[src/rtl/qda_dac_pkg.sv]
// -----------------------------------------------------------------------------
// qda_dac_pkg
// Shared definitions for the QDA front-end DAC serial loader.
//   - qda_state_e        : frame state machine encoding
//   - DATA_WIDTH_DEFAULT : default frame width in bits
//   - CNT_WIDTH          : width of the period counters and period inputs
//   - idx_width()        : bit-index width for a given frame width (min 1)
//   - period_minus1()    : counter reload value for a period, treating 0 as 1
// -----------------------------------------------------------------------------
package qda_dac_pkg;

    localparam int DATA_WIDTH_DEFAULT = 16;
    localparam int CNT_WIDTH          = 16;

    typedef enum logic [1:0] {
        IDLE      = 2'd0,
        SCLK_LOW  = 2'd1,
        SCLK_HIGH = 2'd2,
        LATCH     = 2'd3
    } qda_state_e;

    function automatic int idx_width(input int dw);
        return (dw > 1) ? $clog2(dw) : 1;
    endfunction

    // A period of P cycles is counted as a reload of P-1 followed by a
    // terminal count at zero; a programmed 0 is treated the same as 1.
    function automatic logic [CNT_WIDTH-1:0] period_minus1(input logic [CNT_WIDTH-1:0] p);
        return (p == '0) ? '0 : p - 1'b1;
    endfunction

endpackage

[src/rtl/qda_dac_control_if.sv]
// -----------------------------------------------------------------------------
// qda_dac_control_if
// Register-side controls and DAC-side pins of the serial loader.
//   LOAD_PERIOD  [15:0]  SCLK half-period in clk cycles (0 behaves as 1)
//   LATCH_PERIOD [15:0]  PCLK high time in clk cycles (0 behaves as 1)
//   UPDATE               start request, level-sampled while idle
//   REG_DATA     [DW-1:0] word to transmit
//   SIN                  serial data, MSB first
//   SCLK                 serial clock, DAC samples SIN on its rising edge
//   PCLK                 parallel-load strobe, active-high
// Modports: master = register/control side, slave = the loader.
// -----------------------------------------------------------------------------
interface qda_dac_control_if
    import qda_dac_pkg::*;
#(
    parameter int DATA_WIDTH = DATA_WIDTH_DEFAULT
) ();

    logic [CNT_WIDTH-1:0]  LOAD_PERIOD;
    logic [CNT_WIDTH-1:0]  LATCH_PERIOD;
    logic                  UPDATE;
    logic [DATA_WIDTH-1:0] REG_DATA;
    logic                  SIN;
    logic                  SCLK;
    logic                  PCLK;

    modport master (
        output LOAD_PERIOD, LATCH_PERIOD, UPDATE, REG_DATA,
        input  SIN, SCLK, PCLK
    );

    modport slave (
        input  LOAD_PERIOD, LATCH_PERIOD, UPDATE, REG_DATA,
        output SIN, SCLK, PCLK
    );

endinterface

[src/rtl/qda_period_counter.sv]
// -----------------------------------------------------------------------------
// qda_period_counter
// Loadable 16-bit down-counter that stops at zero. Used to time both the SCLK
// half-periods and the PCLK strobe width.
//   clk            in   system clock
//   rst            in   synchronous active-high reset
//   i_load         in   load i_load_value this cycle (priority over counting)
//   i_load_value   in   reload value (period minus one)
//   o_tc           out  terminal count: counter is at zero
// -----------------------------------------------------------------------------
module qda_period_counter
    import qda_dac_pkg::*;
(
    input  logic                 clk,
    input  logic                 rst,
    input  logic                 i_load,
    input  logic [CNT_WIDTH-1:0] i_load_value,
    output logic                 o_tc
);

    logic [CNT_WIDTH-1:0] r_count;

    // NOTE: sequential state uses non-blocking assignments only, and the
    // reset is tested inside the clocked block so it is synchronous.
    always_ff @(posedge clk) begin
        if (rst) begin
            r_count <= '0;
        end else if (i_load) begin
            r_count <= i_load_value;
        end else if (r_count != '0) begin
            r_count <= r_count - 1'b1;
        end
    end

    assign o_tc = (r_count == '0);

endmodule

[src/rtl/qda_dac_control.sv]
// -----------------------------------------------------------------------------
// qda_dac_control
// Serial loader for the QDA front-end DAC. An UPDATE seen while idle captures
// REG_DATA and both periods, shifts the word out MSB-first on SIN with a
// generated SCLK, then raises PCLK for the latch time.
//   clk   in   system clock, all logic on the rising edge
//   rst   in   synchronous active-high reset; aborts any frame in flight
//   bus   slave modport of qda_dac_control_if (controls in, DAC pins out)
// Frame length is 2*DATA_WIDTH*N + M cycles, with N/M the effective periods.
// -----------------------------------------------------------------------------
module qda_dac_control
    import qda_dac_pkg::*;
#(
    parameter int DATA_WIDTH = DATA_WIDTH_DEFAULT
) (
    input logic               clk,
    input logic               rst,
    qda_dac_control_if.slave  bus
);

    localparam int               IDX_W    = idx_width(DATA_WIDTH);
    localparam logic [IDX_W-1:0] LAST_IDX = IDX_W'(DATA_WIDTH - 1);

    qda_state_e            r_state;
    logic [DATA_WIDTH-1:0] r_shift;
    logic [IDX_W-1:0]      r_bit_idx;
    logic [CNT_WIDTH-1:0]  r_n_m1;      // shadowed SCLK half-period minus one
    logic [CNT_WIDTH-1:0]  r_m_m1;      // shadowed PCLK width minus one
    logic                  r_sin;
    logic                  r_sclk;
    logic                  r_pclk;

    logic                  w_tc;
    logic                  w_cnt_load;
    logic [CNT_WIDTH-1:0]  w_cnt_value;
    logic                  w_last_bit;
    logic [DATA_WIDTH-1:0] w_shift_next;

    // Counter reload: at frame start from the live input (the shadow is being
    // written on the same edge), at each SCLK phase end from the shadows.
    // NOTE: every signal driven here gets a default first so no latch forms.
    always_comb begin
        w_last_bit   = (r_bit_idx == LAST_IDX);
        w_shift_next = r_shift << 1;
        w_cnt_load   = 1'b0;
        w_cnt_value  = r_n_m1;
        case (r_state)
            IDLE: begin
                w_cnt_load  = bus.UPDATE;
                w_cnt_value = period_minus1(bus.LOAD_PERIOD);
            end
            SCLK_LOW: begin
                w_cnt_load = w_tc;
            end
            SCLK_HIGH: begin
                w_cnt_load = w_tc;
                if (w_last_bit) begin
                    w_cnt_value = r_m_m1;
                end
            end
            default: begin
                w_cnt_load = 1'b0;
            end
        endcase
    end

    qda_period_counter u_period_counter (
        .clk          (clk),
        .rst          (rst),
        .i_load       (w_cnt_load),
        .i_load_value (w_cnt_value),
        .o_tc         (w_tc)
    );

    always_ff @(posedge clk) begin
        if (rst) begin
            r_state   <= IDLE;
            r_shift   <= '0;
            r_bit_idx <= '0;
            r_n_m1    <= '0;
            r_m_m1    <= '0;
            r_sin     <= 1'b0;
            r_sclk    <= 1'b0;
            r_pclk    <= 1'b0;
        end else begin
            case (r_state)
                IDLE: begin
                    r_sclk <= 1'b0;
                    r_pclk <= 1'b0;
                    r_sin  <= 1'b0;
                    if (bus.UPDATE) begin
                        r_shift   <= bus.REG_DATA;
                        r_sin     <= bus.REG_DATA[DATA_WIDTH-1];
                        r_bit_idx <= '0;
                        r_n_m1    <= period_minus1(bus.LOAD_PERIOD);
                        r_m_m1    <= period_minus1(bus.LATCH_PERIOD);
                        r_state   <= SCLK_LOW;
                    end
                end
                SCLK_LOW: begin
                    if (w_tc) begin
                        r_sclk  <= 1'b1;
                        r_state <= SCLK_HIGH;
                    end
                end
                SCLK_HIGH: begin
                    if (w_tc) begin
                        r_sclk <= 1'b0;
                        if (w_last_bit) begin
                            // SIN keeps the LSB through the strobe.
                            r_pclk  <= 1'b1;
                            r_state <= LATCH;
                        end else begin
                            // SIN moves only with the SCLK falling edge.
                            r_shift   <= w_shift_next;
                            r_sin     <= w_shift_next[DATA_WIDTH-1];
                            r_bit_idx <= r_bit_idx + IDX_W'(1);
                            r_state   <= SCLK_LOW;
                        end
                    end
                end
                LATCH: begin
                    if (w_tc) begin
                        r_pclk  <= 1'b0;
                        r_sin   <= 1'b0;
                        r_state <= IDLE;
                    end
                end
                default: begin
                    r_state <= IDLE;
                end
            endcase
        end
    end

    assign bus.SIN  = r_sin;
    assign bus.SCLK = r_sclk;
    assign bus.PCLK = r_pclk;

endmodule

[src/flat_wrapper.sv]
// flat-port wrapper written by rule: the top's interface ports become plain ports
module qda_dac_control_flat import qda_dac_pkg::*;
#(
    parameter int DATA_WIDTH = DATA_WIDTH_DEFAULT
)
  (clk, rst, bus_LOAD_PERIOD, bus_LATCH_PERIOD, bus_UPDATE, bus_REG_DATA, bus_SIN, bus_SCLK, bus_PCLK);
  qda_dac_control_if #(.DATA_WIDTH(DATA_WIDTH)) bus_i ();
  input logic clk;
  input logic rst;
  input wire logic [$bits(bus_i.LOAD_PERIOD)-1:0] bus_LOAD_PERIOD;
  input wire logic [$bits(bus_i.LATCH_PERIOD)-1:0] bus_LATCH_PERIOD;
  input wire logic [$bits(bus_i.UPDATE)-1:0] bus_UPDATE;
  input wire logic [$bits(bus_i.REG_DATA)-1:0] bus_REG_DATA;
  output wire logic [$bits(bus_i.SIN)-1:0] bus_SIN;
  output wire logic [$bits(bus_i.SCLK)-1:0] bus_SCLK;
  output wire logic [$bits(bus_i.PCLK)-1:0] bus_PCLK;
  assign bus_i.LOAD_PERIOD = bus_LOAD_PERIOD;
  assign bus_i.LATCH_PERIOD = bus_LATCH_PERIOD;
  assign bus_i.UPDATE = bus_UPDATE;
  assign bus_i.REG_DATA = bus_REG_DATA;
  assign bus_SIN = bus_i.SIN;
  assign bus_SCLK = bus_i.SCLK;
  assign bus_PCLK = bus_i.PCLK;
  qda_dac_control #(.DATA_WIDTH(DATA_WIDTH)) u_core (.clk(clk), .rst(rst), .bus(bus_i));
endmodule
[config.mk]
export PLATFORM = asap7
export DESIGN_NAME = qda_dac_control_flat
export DESIGN_NICKNAME = d
export VERILOG_FILES = /design/src/rtl/qda_dac_pkg.sv /design/src/rtl/qda_dac_control_if.sv /design/src/rtl/qda_period_counter.sv /design/src/rtl/qda_dac_control.sv /design/src/flat_wrapper.sv
export SDC_FILE = /design/constraint.sdc
export NUM_CORES = 1
export LEC_CHECK = 0
export BUFFER_PORTS_ARGS = -buffer_cell BUFx4_ASAP7_75t_R
export CAP_MARGIN = 20
export CORE_MARGIN = 1
export CORE_UTILIZATION = 55
export CORNER = WC
export CTS_CLUSTER_SIZE = 20
export DETAILED_ROUTE_END_ITERATION = 8
export PLACE_DENSITY = 0.77
export SETUP_SLACK_MARGIN = 2.0
export SLEW_MARGIN = 30
export SYNTH_ARGS = -nofsm -noshare
export SYNTH_HDL_FRONTEND = slang
export SYNTH_HIERARCHICAL = 1
export SYNTH_MINIMUM_KEEP_SIZE = 0
export SYNTH_SLANG_ARGS = --single-unit
[constraint.sdc]
# times in ps, capacitances in fF
create_clock -name clk -period 1525 [get_ports clk]
set_input_delay 457.5 -clock clk [delete_from_list [all_inputs] [get_ports clk]]
set_output_delay 457.5 -clock clk [all_outputs]
set_load 0.5 [all_outputs]
Word level (Yosys, flattened, before mapping)
Index checks and enable logic that the tools add are counted. W data, S select, Z words.

Memories: 0. Output and inout bits: 3. ROM bits: 0. Bits in registers: 72. RAM bits: 0. Input bits: 51. Bits in latches: 0. Logic and storage cells: 70.

$add $sub $neg: 4. Multiplexer cells: 31. Shift operators: 0. $mul: 0. Bitwise gates (word level): 0. Magnitude comparators: 0. Equal/unequal tests: 10. Reductions and logical operators: 16. Div/mod/pow operators: 0.

Operator list (number): $mux W16 (5); $logic_not A16 Y1 (3); $sub A16 B1 Y16 const B (3); $mux W15 (3); $pmux W16 S2 (1); $pmux W15 S2 (1); $reduce_and A4 Y1 (4); $reduce_bool A16 Y1 (1); $mux W4 (3); $mux W2 (5); $ne A2 B2 Y1 const B (5); $pmux W1 S3 (3); $pmux W2 S4 (1); $pmux W4 S2 (1); $mux W1 (7); $reduce_bool A3 Y1 (2); $add A4 B1 Y4 const B (1); $eq A2 B2 Y1 const B (2); $eq A4 B4 Y1 const B (1); $reduce_bool A2 Y1 (2); $reduce_and A3 Y1 (1); $eq A2 B1 Y1 const B (1); $logic_not A2 Y1 (1); $ne A2 B1 Y1 const B (1); other kinds (3) (3).

Depth between registers and ports, before layout
Gate-level depths: netlist (run 1).

Word-level depth: 4. Mapped depth: 11. Gate-level depth less buffers: 10.

Cells and area by module
The synthesis (run 1) kept the hierarchy.

By module, submodules not included: qda_dac_control (seq. area each 16.330 µm², area each 46.714 µm², cells each 352, times used 1); qda_period_counter (seq. area each 4.666 µm², area each 14.915 µm², cells each 109, times used 1).

Least setup slack after synthesis (run 1)
No wires, ideal clock.

Path type: input-to-reg. Start: in bus_LOAD_PERIOD[3]. End: reg u_core.u_period_counter.r_count[10]. Arrival time: 910.3 ps. Required time: 1516.8 ps. Buffers on the path: 3. Library setup time: 8.2 ps. Stages on the path: 9. Slack: 606.5 ps. Path through: OR5x1 BUFx3 OR4x1 OR3x1 AND2x4 BUFx12f AO222x2 AO32x1 BUFx3.

Word-level cells in the longest chain between the ends: 4. Elaborated cells on any way between the ends: 5. Classes of those cells: add/sub: 1; mux: 3; reduce/logical: 1.

Ends and longest elaborated chain: from (decl) (RTL line flat_wrapper.sv:10) `input wire logic [$bits(bus_i.LOAD_PERIOD)-1:0] bus_LOAD_PERIOD;`; $sub A16 B1 Y16 or $logic_not A16 Y1 (tied branches) (RTL line qda_dac_pkg.sv:29) `return (p == '0) ? '0 : p - 1'b1;`; $mux W16 (*) (RTL line qda_dac_pkg.sv:29); $pmux W16 S2 (*) (RTL line qda_dac_control.sv:47) `case (r_state)`; via u_core.w_cnt_value[10] (RTL line qda_dac_control.sv:35) `logic [CNT_WIDTH-1:0] w_cnt_value;`; $mux W16 (*) (RTL line qda_period_counter.sv:28) `end else if (i_load) begin`; to (signal assigned) (RTL line qda_period_counter.sv:29) `r_count <= i_load_value;`; to (signal assigned) (RTL line qda_period_counter.sv:31) `r_count <= r_count - 1'b1;`; to (decl) (RTL line qda_period_counter.sv:21) `logic [CNT_WIDTH-1:0] r_count;`.

Mark *: on every way through the listed nets, which the timed path passes. The rest lies on a longest branch. A chain may end at the register's enable or synchronous reset.

Final worst setup path (run 1)
Start: in bus_LOAD_PERIOD[3]. End: reg u_core.u_period_counter.r_count[9].

Same word-level chain as after synthesis.

==> summary.md, run 1 <==
| Metric | Value |
|---|---|
| Worst skew pair latency | between 90 and 100 ps |
| Synthesized area per cell | 0.134 sq um |
| DP Worst Slack | roughly 520 ps |
| Number of iterations in the first detailed-routing pass | 4 |
| Final Max Tran Viols | 0 |
| RSZ-0062 raised after global routing | no |
| Die ar. | between 150 and 200 sq um |
| Crit path DAT | about 1000 ps |
| Initial DRC count | roughly 110 |
| Placed cells | between 500 and 600 |
| Area contributors post-synth | DFFHQNx1 34%, AOI211x1 5.4%, AO32x1 4.4%, NAND2x1 4.3%, BUFx2 4.1% |
| Synthesized net count | 512 |
| Root buffer cell | BUFx2 |
| Register area share after synthesis | between 30% and 40% |
| Crit. End Element | register |
| Total chip power | approximately 0.17 mW |
| WHS | about 76 ps |
| Max cap viols | 0 |
| Hold Vio Cnt, Final | 0 |
| Post-route setup slack | roughly 610 ps |
| P_sw | approximately 0.055 mW |
| Cell Int Power | ~0.11 mW |
| Gpl congestion | 0.525 |
| Die H | about 13 microns |
| CTS max path bufs | 2 |
| Fraction of layout cells with a size suffix above 1 | about a third |
| Clock power frac | ~18% |
| Gr usage total | around 9% |
| Commonest non-fill, non-tap cells in the layout | 72 x DFFHQNx1, 53 x BUFx4, 53 x INVx1 |
| CTS sink count | around 70 |
| Slew headroom | between 30% and 40% |
| DR WL/cell | about 2.0 microns |
| CTS tree | done |
| Post-synth cell types | 39 |
| Period utilization | about three fifths |
| Finished Core Util | a little over three fifths |
| Area leader, netlist | DFFHQNx1 |
| Via count | 4283 |
| Cell Area, Placed | 65.8 sq um |
| Lkg Pwr | 748 nW |
| Post-DP HPWL | around 860 microns |
| Core ar. | between 100 and 150 sq um |
| Worst-path clk slew | slightly above 50 ps |
| Critical path class | primary input to register |
| Row count | 38 |
| Power per cell area | roughly 2400 nW/um^2 |
| First-pass GRT wire length | about 1.9 mm |
| CTS Hold Buffers Added | 0 |
| Final critical-path required period | roughly 920 ps |
| WP data required | between 1500 and 2000 ps |
| Yosys warns | 34 |
| Total Routed Length | around 1.1 mm |
| Avg Vias per Cell | roughly 7.5 |
| Syn Std Cell Area | ~60 sq um |
| Die W | between 10 and 15 microns |
| DRC | 0 |
| Most common cell after layout, fill and taps aside | DFFHQNx1 |
| H-tree Lvls | 3 |
| CP Launch Type | primary input |
| Worst-margin pin slew | about 200 ps |
| Seq pwr share | between 40% and 50% |
| Grt total ovfl | 0 |
| Antenna cells | 0 |
| Final instance area | ~68 sq um |
| Post-route antenna net violation count | 0 |
| Max Freq | around 1.1 GHz |
| Pin count of the biggest net entering global routing | 32 |
| Port bufs | 53 |
| Critical Path Fanout Max | 14 |
| CTS resizes | 0 |
| Synth top area share | about 34% |
| Comb power frac | around two fifths |
| I/O pin total | 54 |
| Count of final setup violators | 0 |
| Nets | 538 |
| HP Class | register to register |
| Layout fillers | between 500 and 600 |
| Fin Setup TNS | 0 ps |
| Clk_skew | between 9 and 10 ps |
| Outcome | complete, no violations |
| Initial Util | between 50% and 60% |
| Cells after synthesis | 461 |
| IR Drop Worst-Case VDD | between 1000 and 1500 uV |
| Net Sw Frac | about 33% |
| Syn-to-layout area delta | 10.4% |
| Vias in the first global route | ~4000 |
| Finished Layout Cells | about 570 |
| Yosys reg bits | 72 |
| CTS buffer count | 9 |
| # Post-CTS Setup Buffers | 0 |
[routing by layer]
metal | GRT usage [%] | vias up | routed length (microns)
M1 | - | 1718 | -
M2 | 21.1 | 2286 | 458
M3 | 17.3 | 243 | 566
M4 | 2.56 | 36 | 91
M5 | 2.54 | 0 | 29
M6 | 0 | 0 | 0
M7 | 0 | - | 0
[cells in the mapped netlist (all sizes together)]
cell,n
OA31,1
DFFHQN,72
AND2,15
XOR2,11
OR4,15
OR5,1
AO32,23
OAI22,11
OA211,15
OA21,12
AO31,1
AND3,15
AND4,10
NOR3,1
XNOR2,14
AO221,3
AOI211,19
NOR2,10
AO22,1
AO21,11
OAI21,16
AO222,14
AOI221,1
AND5,3
NAND2,31
OR2,7
NAND3,4
AOI21,10
INV,53
OR3,15
BUF,46
[path summary, 6_finish.rpt]
path	startpoint	to	slack, ps	depth (start not counted)
hold / removal	u_core/r_m_m1[1]$_SDFFE_PP0P_	u_core/r_m_m1[1]$_SDFFE_PP0P_	76	1
hold reg to reg	u_core/r_m_m1[1]$_SDFFE_PP0P_	u_core/r_m_m1[1]$_SDFFE_PP0P_	76	1
setup / recovery	bus_LOAD_PERIOD[3]	u_core/u_period_counter/r_count[9]$_SDFFE_PP0P_	609	9
setup reg to reg	u_core/u_period_counter/r_count[0]$_SDFFE_PP0P_	u_core/u_period_counter/r_count[9]$_SDFFE_PP0P_	762	11
[power groups by stage]
stage          Combinational (mW)  Sequential (mW)  Clock (mW)
2_1_floorplan              0.0653           0.0667           0
3_3_place_gp               0.0671           0.0681           0
3_5_place_dp               0.0680           0.0684           0
4_1_cts                    0.0684           0.0664      0.0307
5_1_grt                    0.0722           0.0671      0.0322
6_report                   0.0688           0.0665      0.0305
[cell families (layout without fill, tap and decap cells)]
logic type,Yosys count,after routing,share of synthesized area [%]
xor gates and xnor gates,25,25,6.51
AOI/OAI and AO/OA,138,138,29.6
and+or+nand+nor,127,127,20.0
DFF,72,72,34.1
buffers and inverters,99,130,9.84
[sequential cells by signal (all words and copies together), names as in the netlist]
name	count
u_core/bus.PCLK	1
u_core/bus.SCLK	1
u_core/bus.SIN	1
u_core/r_bit_idx	4
u_core/r_m_m1	16
u_core/r_n_m1	16
u_core/r_shift	15
u_core/r_state	2
u_core/u_period_counter/r_count	16
[final cells by class]
type / instances / area, sq um / share of cell area (%)
Multi-Input combinational cell: 290 / 34.6 / 50.8
Sequential cell: 72 / 21.0 / 30.8
Timing Repair Buffer: 61 / 6.17 / 9.06
Inverter: 53 / 2.32 / 3.41
Tap cell: 76 / 2.22 / 3.26
Clock buffer: 16 / 1.79 / 2.63
[worst max-delay path: stages]
cell	delay (ps)
BUFx4	38
OR5x1	105
OR4x1	93
OR3x1	103
AND2x4	64
AO222x2	67
INVx1	15
AO221x1	43
NOR2x1	17
(Power assumes the default switching activity.)
==> run 2, diff against run 1 <==
Settings changed: CORE_UTILIZATION 55 to 53, PLACE_DENSITY 0.77 to 0.78.
Clock period 1525 ps to 776 ps, I/O delays scaled along.
==> summary.md, run 2 (synthesis gave the netlist of run 1 again) <==
| Metric | Value |
|---|---|
| Final critical-path required period | between 600 and 700 ps |
| Reg2Reg Setup Slack | 115 ps |
| H-tree Lvls | 3 |
| DR WL/cell | roughly 1.9 microns |
| Pin count of the biggest net entering global routing | 31 |
| Die H | roughly 13 microns |
| Root buffer cell | BUFx4 |
| Total Routed Length | approximately 1.1 mm |
| Count of final setup violators | 0 |
| Worst Hold Launch | u_core/r_m_m1[6]$_SDFFE_PP0P_ |
| CTS max path bufs | 2 |
| Finished Core Util | 60.4% |
| Hold depth | 1 |
| CTS buffer count | 9 |
| Initial DRC count | 98 |
| Row count | 39 |
| CTS sink count | 72 |
| WP data required | ~850 ps |
| Crit. End Element | register |
| Gpl congestion | approximately 0.53 |
| Via count | between 4000 and 5000 |
| Vias in the first global route | between 4000 and 5000 |
| Final Max Tran Viols | 0 |
| Worst-margin pin slew | around 190 ps |
| Grt M2 use | about a fifth |
| Routing usage on M4 | under 10% |
| Hold Vio Cnt, Final | 0 |
| First-pass GRT wire length | about 1.8 mm |
| Largest registers | u_core/r_m_m1 (16), u_core/r_n_m1 (16), u_core/u_period_counter/r_count (16) |
| Lkg Pwr | 748 nW |
| Worst r2r dst | u_core/u_period_counter/r_count[6]$_SDFFE_PP0P_ |
| IR Drop Worst-Case VDD | between 1500 and 2000 uV |
| Worst-path clk slew | ~33 ps |
| Clk_skew | between 6 and 7 ps |
| Initial Util | a little over half |
| Fraction of layout cells with a size suffix above 1 | about a third |
| Die W | 12.8 microns |
| Post-route antenna net violation count | 0 |
| Crit path DAT | 730 ps |
| CP Launch Type | register |
| Max Freq | 1.51 GHz |
| I/O pin total | 54 |
| Slew headroom | between 40% and 50% |
| Hold path endpoint | u_core/r_m_m1[6]$_SDFFE_PP0P_ |
| # Post-CTS Setup Buffers | 0 |
| Most common cell after layout, fill and taps aside | DFFHQNx1 |
| Avg Vias per Cell | 7.45 |
| Outcome | complete, no violations |
| Antenna cells | 0 |
| Nets | between 500 and 600 |
| Post-DP HPWL | about 840 microns |
| Worst skew pair latency | 91 ps |
| RSZ-0062 raised after global routing | no |
| Die ar. | ~160 sq um |
| DRC | 0 |
| Max cap viols | 0 |
| Power per cell area | between 4000 and 5000 nW/um^2 |
| Critical Path Fanout Max | 18 |
| Syn-to-layout area delta | 10.8% |
| Grt total ovfl | 0 |
| CTS Hold Buffers Added | 0 |
| CTS tree | done |
| Port bufs | 53 |
| Gr usage total | 8.48% |
| Period utilization | a little under nine tenths |
| Grt peak-use layer | M2 |
| Placed cells | ~560 |
| Core ar. | between 100 and 150 sq um |
| Reg-to-reg startpoint | u_core/u_period_counter/r_count[0]$_SDFFE_PP0P_ |
| Critical path class | register to register |
| Commonest non-fill, non-tap cells in the layout | 72 x DFFHQNx1, 62 x BUFx4, 53 x INVx1 |
| Layout fillers | ~600 |
| Fin Setup TNS | 0 ps |
| Finished Layout Cells | about 570 |
| CTS resizes | 0 |
| Grt M3 use | between 15 and 20% |
| Number of iterations in the first detailed-routing pass | 4 |
| R2r worst-path depth | 9 |
| HP Class | register to register |
run 2: cell types whose count changed in the layout (fill, tap and decap cells not counted), moves of 2 or more:
cell    before  now
BUFx2       13   11
BUFx6f       0    2
BUFx3        3    0
BUFx4f       6    2
BUFx4       53   62
run 2: cell type report:
| type | count | area (sq um) | share of cell area, % |
|---|---|---|---|
| inverter | 53 | 2.32 | 3.39 |
| clock inverter | 1 | 0.0729 | 0.107 |
| sequential | 72 | 21.0 | 30.7 |
| multi-input combinational | 290 | 34.6 | 50.6 |
| timing repair buffer | 64 | 6.36 | 9.31 |
| clock buffer | 15 | 1.71 | 2.50 |
| tap | 78 | 2.27 | 3.33 |
run 2: critical path, cell delays in order (launching register included):
cell	delay [ps]
DFFHQNx1	113
AND5x2	82
AND4x1	61
AND3x1	76
INVx1	36
OA31x2	58
OAI21x1	21
BUFx2	83
AND2x2	58
AO32x1	43
run 2: metrics by stage:
stage               hold WS (ps)  total power, mW  setup WS, ps  cell area [sq um]
floorplan                   73.9            0.259          82.2               61.6
global placement            76.7            0.265          84.5               66.2
detailed placement          77.0            0.267          79.0               66.2
CTS                         77.2            0.324           113               68.0
global route                78.3            0.335          89.7               68.3
finish                      76.7            0.324           115               68.3
run 2: report_power, final:
group	internal [mW]	switching, mW	leakage (nW)
Combinational	0.0718	0.0617	521
Sequential	0.114	0.0161	196
Clock	0.0307	0.0284	30.1
run 2: per-layer routing:
| layer | routed length, microns | vias up | share of wire, % |
|---|---|---|---|
| M4 | 109 | 38 | 9.9 |
| M6 | 0 | 0 | 0 |
| M2 | 405 | 2269 | 37 |
| M7 | 0 | - | 0 |
| M1 | - | 1724 | - |
| M3 | 550 | 235 | 50 |
| M5 | 36 | 0 | 3.3 |
run 2: worst max-delay path by stage:
stage,startpoint,to,slack [ps],cells past startpoint
3_3_place_gp,bus_LOAD_PERIOD[3],u_core/u_period_counter/r_count[9]$_SDFFE_PP0P_,85,10
6_report,u_core/u_period_counter/r_count[0]$_SDFFE_PP0P_,u_core/u_period_counter/r_count[6]$_SDFFE_PP0P_,115,9
5_1_grt,u_core/u_period_counter/r_count[0]$_SDFFE_PP0P_,u_core/u_period_counter/r_count[6]$_SDFFE_PP0P_,90,9
4_1_cts,u_core/u_period_counter/r_count[0]$_SDFFE_PP0P_,u_core/u_period_counter/r_count[6]$_SDFFE_PP0P_,113,9
3_5_place_dp,bus_LOAD_PERIOD[3],u_core/u_period_counter/r_count[9]$_SDFFE_PP0P_,79,10
2_1_floorplan,bus_LOAD_PERIOD[3],u_core/u_period_counter/r_count[10]$_SDFFE_PP0P_,82,9
==> run 3, diff against run 2 <==
Settings changed: ABC_AREA set to 1, CORE_UTILIZATION 53 to 54.
==> summary.md, run 3 <==
| Metric | Value |
|---|---|
| Outcome | complete, no violations |
| Area leader, netlist | DFFHQNx1 |
| Largest registers | u_core/r_m_m1 (16), u_core/r_n_m1 (16), u_core/u_period_counter/r_count (16) |
| Max cap viols | 0 |
| CTS resizes | 0 |
| WP data required | between 800 and 900 ps |
| Worst-margin pin slew | slightly below 200 ps |
| Crit-path leading delay family | simple AND/OR/NAND/NOR gates |
| Synth cell count leaders | 80 x NAND2x1, 79 x INVx1, 72 x DFFHQNx1 |
| Row count | between 40 and 50 |
| HP Class | register to register |
| CTS Hold Buffers Added | 0 |
| Critical path class | register to register |
| Most common cell after layout, fill and taps aside | NAND2x1 |
| Port bufs | 53 |
| Layout fillers | approximately 700 |
| Fin Setup TNS | 0 ps |
| Initial DRC count | between 50 and 60 |
| Crit path buf inv count | 2 |
| Final critical-path required period | ~670 ps |
| Post-route antenna net violation count | 0 |
| Lkg Pwr | between 900 and 1000 nW |
| Worst path max stage delay | 102 ps |
| Worst-path clk slew | around 35 ps |
| Total Routed Length | ~1.2 mm |
| Total chip power | 0.399 mW |
| Crit. End Element | register |
| Synth top area share | ~29% |
| Max Freq | approximately 1.5 GHz |
| Crit path launch | u_core/u_period_counter/r_count[0]$_SDFFE_PP0P_ |
| Synthesized net count | 647 |
| Grt total ovfl | 0 |
| Post-synth cell types | 33 |
| Core ar. | approximately 130 sq um |
| Ys flop type | DFFHQNx1 |
| DR WL/cell | roughly 1.7 microns |
| Count of final setup violators | 0 |
| Number of iterations in the first detailed-routing pass | 4 |
| First-pass GRT wire length | ~2.1 mm |
| RSZ-0062 raised after global routing | no |
| # Post-CTS Setup Buffers | 0 |
| Die H | about 14 microns |
| Post-route setup slack | ~110 ps |
| IR Drop Worst-Case VDD | about 2000 uV |
| Die W | roughly 14 microns |
| Cells after synthesis | roughly 600 |
| CTS buffer count | 9 |
| Final Max Tran Viols | 0 |
| Cells along the critical path | NAND2x2 -> NOR2x2 -> NAND2x2 -> NOR3x1 -> NAND3x1 -> INVx1 -> AO21x1 -> OA21x2 -> INVx1 -> OR2x2 -> OAI21x1 -> NOR3x1 |
| Initial Util | a little under three fifths |
| Placed cells | a little over 700 |
| Root buffer cell | BUFx4 |
| Commonest non-fill, non-tap cells in the layout | 80 x NAND2x1, 79 x INVx1, 72 x DFFHQNx1 |
| Nets | 695 |
| Register area share after synthesis | between 20 and 30% |
| Gr usage total | just under 9% |
| DRC | 0 |
| Avg Vias per Cell | around 6.5 |
| Fraction of layout cells with a size suffix above 1 | 29.8% |
| Most frequent cell after synthesis | NAND2x1 |
| Syn-to-layout area delta | 11.4% |
| Vias in the first global route | approximately 4700 |
| Clk_skew | about 6.1 ps |
| Gpl congestion | 0.543 |
| DP Worst Slack | 75.0 ps |
| Yosys warns | 34 |
| Pin count of the biggest net entering global routing | 38 |
| Power per cell area | between 4000 and 5000 nW/um^2 |
| CTS sink count | between 70 and 80 |
| CP Launch Type | register |
| CTS max path bufs | 2 |
| Post-DP HPWL | about 990 microns |
| Period utilization | between 80% and 90% |
| Yosys reg bits | 72 |
| Crit path DAT | around 740 ps |
| Critical Path Fanout Max | 10 |
| Die ar. | between 150 and 200 sq um |
| Slowest cell on the critical path | DFFHQNx1 |
| H-tree Lvls | 3 |
| Synthesized area per cell | between 0.1 and 0.15 sq um |
| Hold Vio Cnt, Final | 0 |
| Worst Hold Launch | u_core/r_n_m1[15]$_SDFFE_PP0P_ |
| Reg-to-reg startpoint | u_core/u_period_counter/r_count[0]$_SDFFE_PP0P_ |
| Syn Std Cell Area | 72.9 sq um |
| CTS tree | done |
| Slew headroom | 38.8% |
| Area contributors post-synth | DFFHQNx1 29%, NAND2x1 9.6%, OAI21x1 8.3%, NOR2x1 6.8%, AOI21x1 5.6% |
| Antenna cells | 0 |
| Finished Layout Cells | 732 |
| I/O pin total | 54 |
| Worst skew pair latency | between 90 and 100 ps |
| FFs w/ async S/R, synth | 0% |
| Via count | roughly 4800 |
==> run 3: changes by cell type in the layout (fill, tap and decap cells not counted), moves of 19 or more <==
cell,delta
AO21x1,+19
NAND2x2,+25
AO32x1,-21
NOR2x1,+47
AOI21x1,+25
OAI21x1,+36
INVx1,+26
NAND2x1,+50
==> run 3: cell type report <==
cell class,count,area [sq um],area share [%]
Inverter,84,3.81,4.68
Clock inverter,2,0.146,0.179
Tap cell,84,2.45,3.02
Timing Repair Buffer,63,6.20,7.63
Multi-Input combinational cell,414,45.4,55.9
Sequential cell,72,21.0,25.8
Clock buffer,13,2.20,2.71
==> run 3: metal layers <==
| metal | vias to the layer above | wire [microns] | track usage, % |
|---|---|---|---|
| M1 | 2002 | - | - |
| M2 | 2535 | 470 | 19.2 |
| M3 | 184 | 623 | 18.0 |
| M4 | 34 | 102 | 2.73 |
| M5 | 0 | 42 | 2.90 |
| M6 | 0 | 0 | 0 |
| M7 | - | 0 | 0 |
==> run 3: worst register-to-register path, stage delays in order, from the launching register on <==
cell and delay (ps):
DFFHQNx1 102, NAND2x2 53, NOR2x2 42, NAND2x2 39, NOR3x1 40, NAND3x1 45
INVx1 44, AO21x1 47, OA21x2 48, INVx1 90, OR2x2 64, OAI21x1 20
NOR3x1 17
==> run 3: power breakdown <==
| group | total (mW) | internal (mW) | switching (mW) |
|---|---|---|---|
| sequential | 0.133 | 0.116 | 0.0159 |
| combinational | 0.190 | 0.0759 | 0.113 |
| clock | 0.0767 | 0.0458 | 0.0309 |
| total | 0.399 | 0.238 | 0.160 |
==> run 3: per-stage QoR <==
step,area [sq um],hold WS [ps],utilization [%]
final,81.2,98.2,62.0
after global routing,81.2,103,62.0
after CTS,81.2,98.0,62.0
after detailed placement,78.9,98.0,60.2
after global placement,78.7,97.9,60.1
after floorplan,72.9,94.5,-
==> run 3: final timing paths <==
path / endpoint / slack, ps / cells after the start
max: u_core/u_period_counter/r_count[9]$_SDFFE_PP0P_ / 106 / 12
min: u_core/r_n_m1[15]$_SDFFE_PP0P_ / 98 / 2
max reg2reg: u_core/u_period_counter/r_count[9]$_SDFFE_PP0P_ / 106 / 12
min reg2reg: u_core/r_n_m1[15]$_SDFFE_PP0P_ / 98 / 2
==> run 3: cells by family (layout without fill, tap and decap cells) <==
group                  count (synthesis)  in the layout  synth area share [%]
XOR/XNOR                              21             21                  4.62
AND/OR/NAND/NOR                      226            226                  31.4
buffers and inverters                110            162                  8.90
flip-flops                            72             72                  28.8
AO/OA/AOI/OAI                        167            167                  26.2
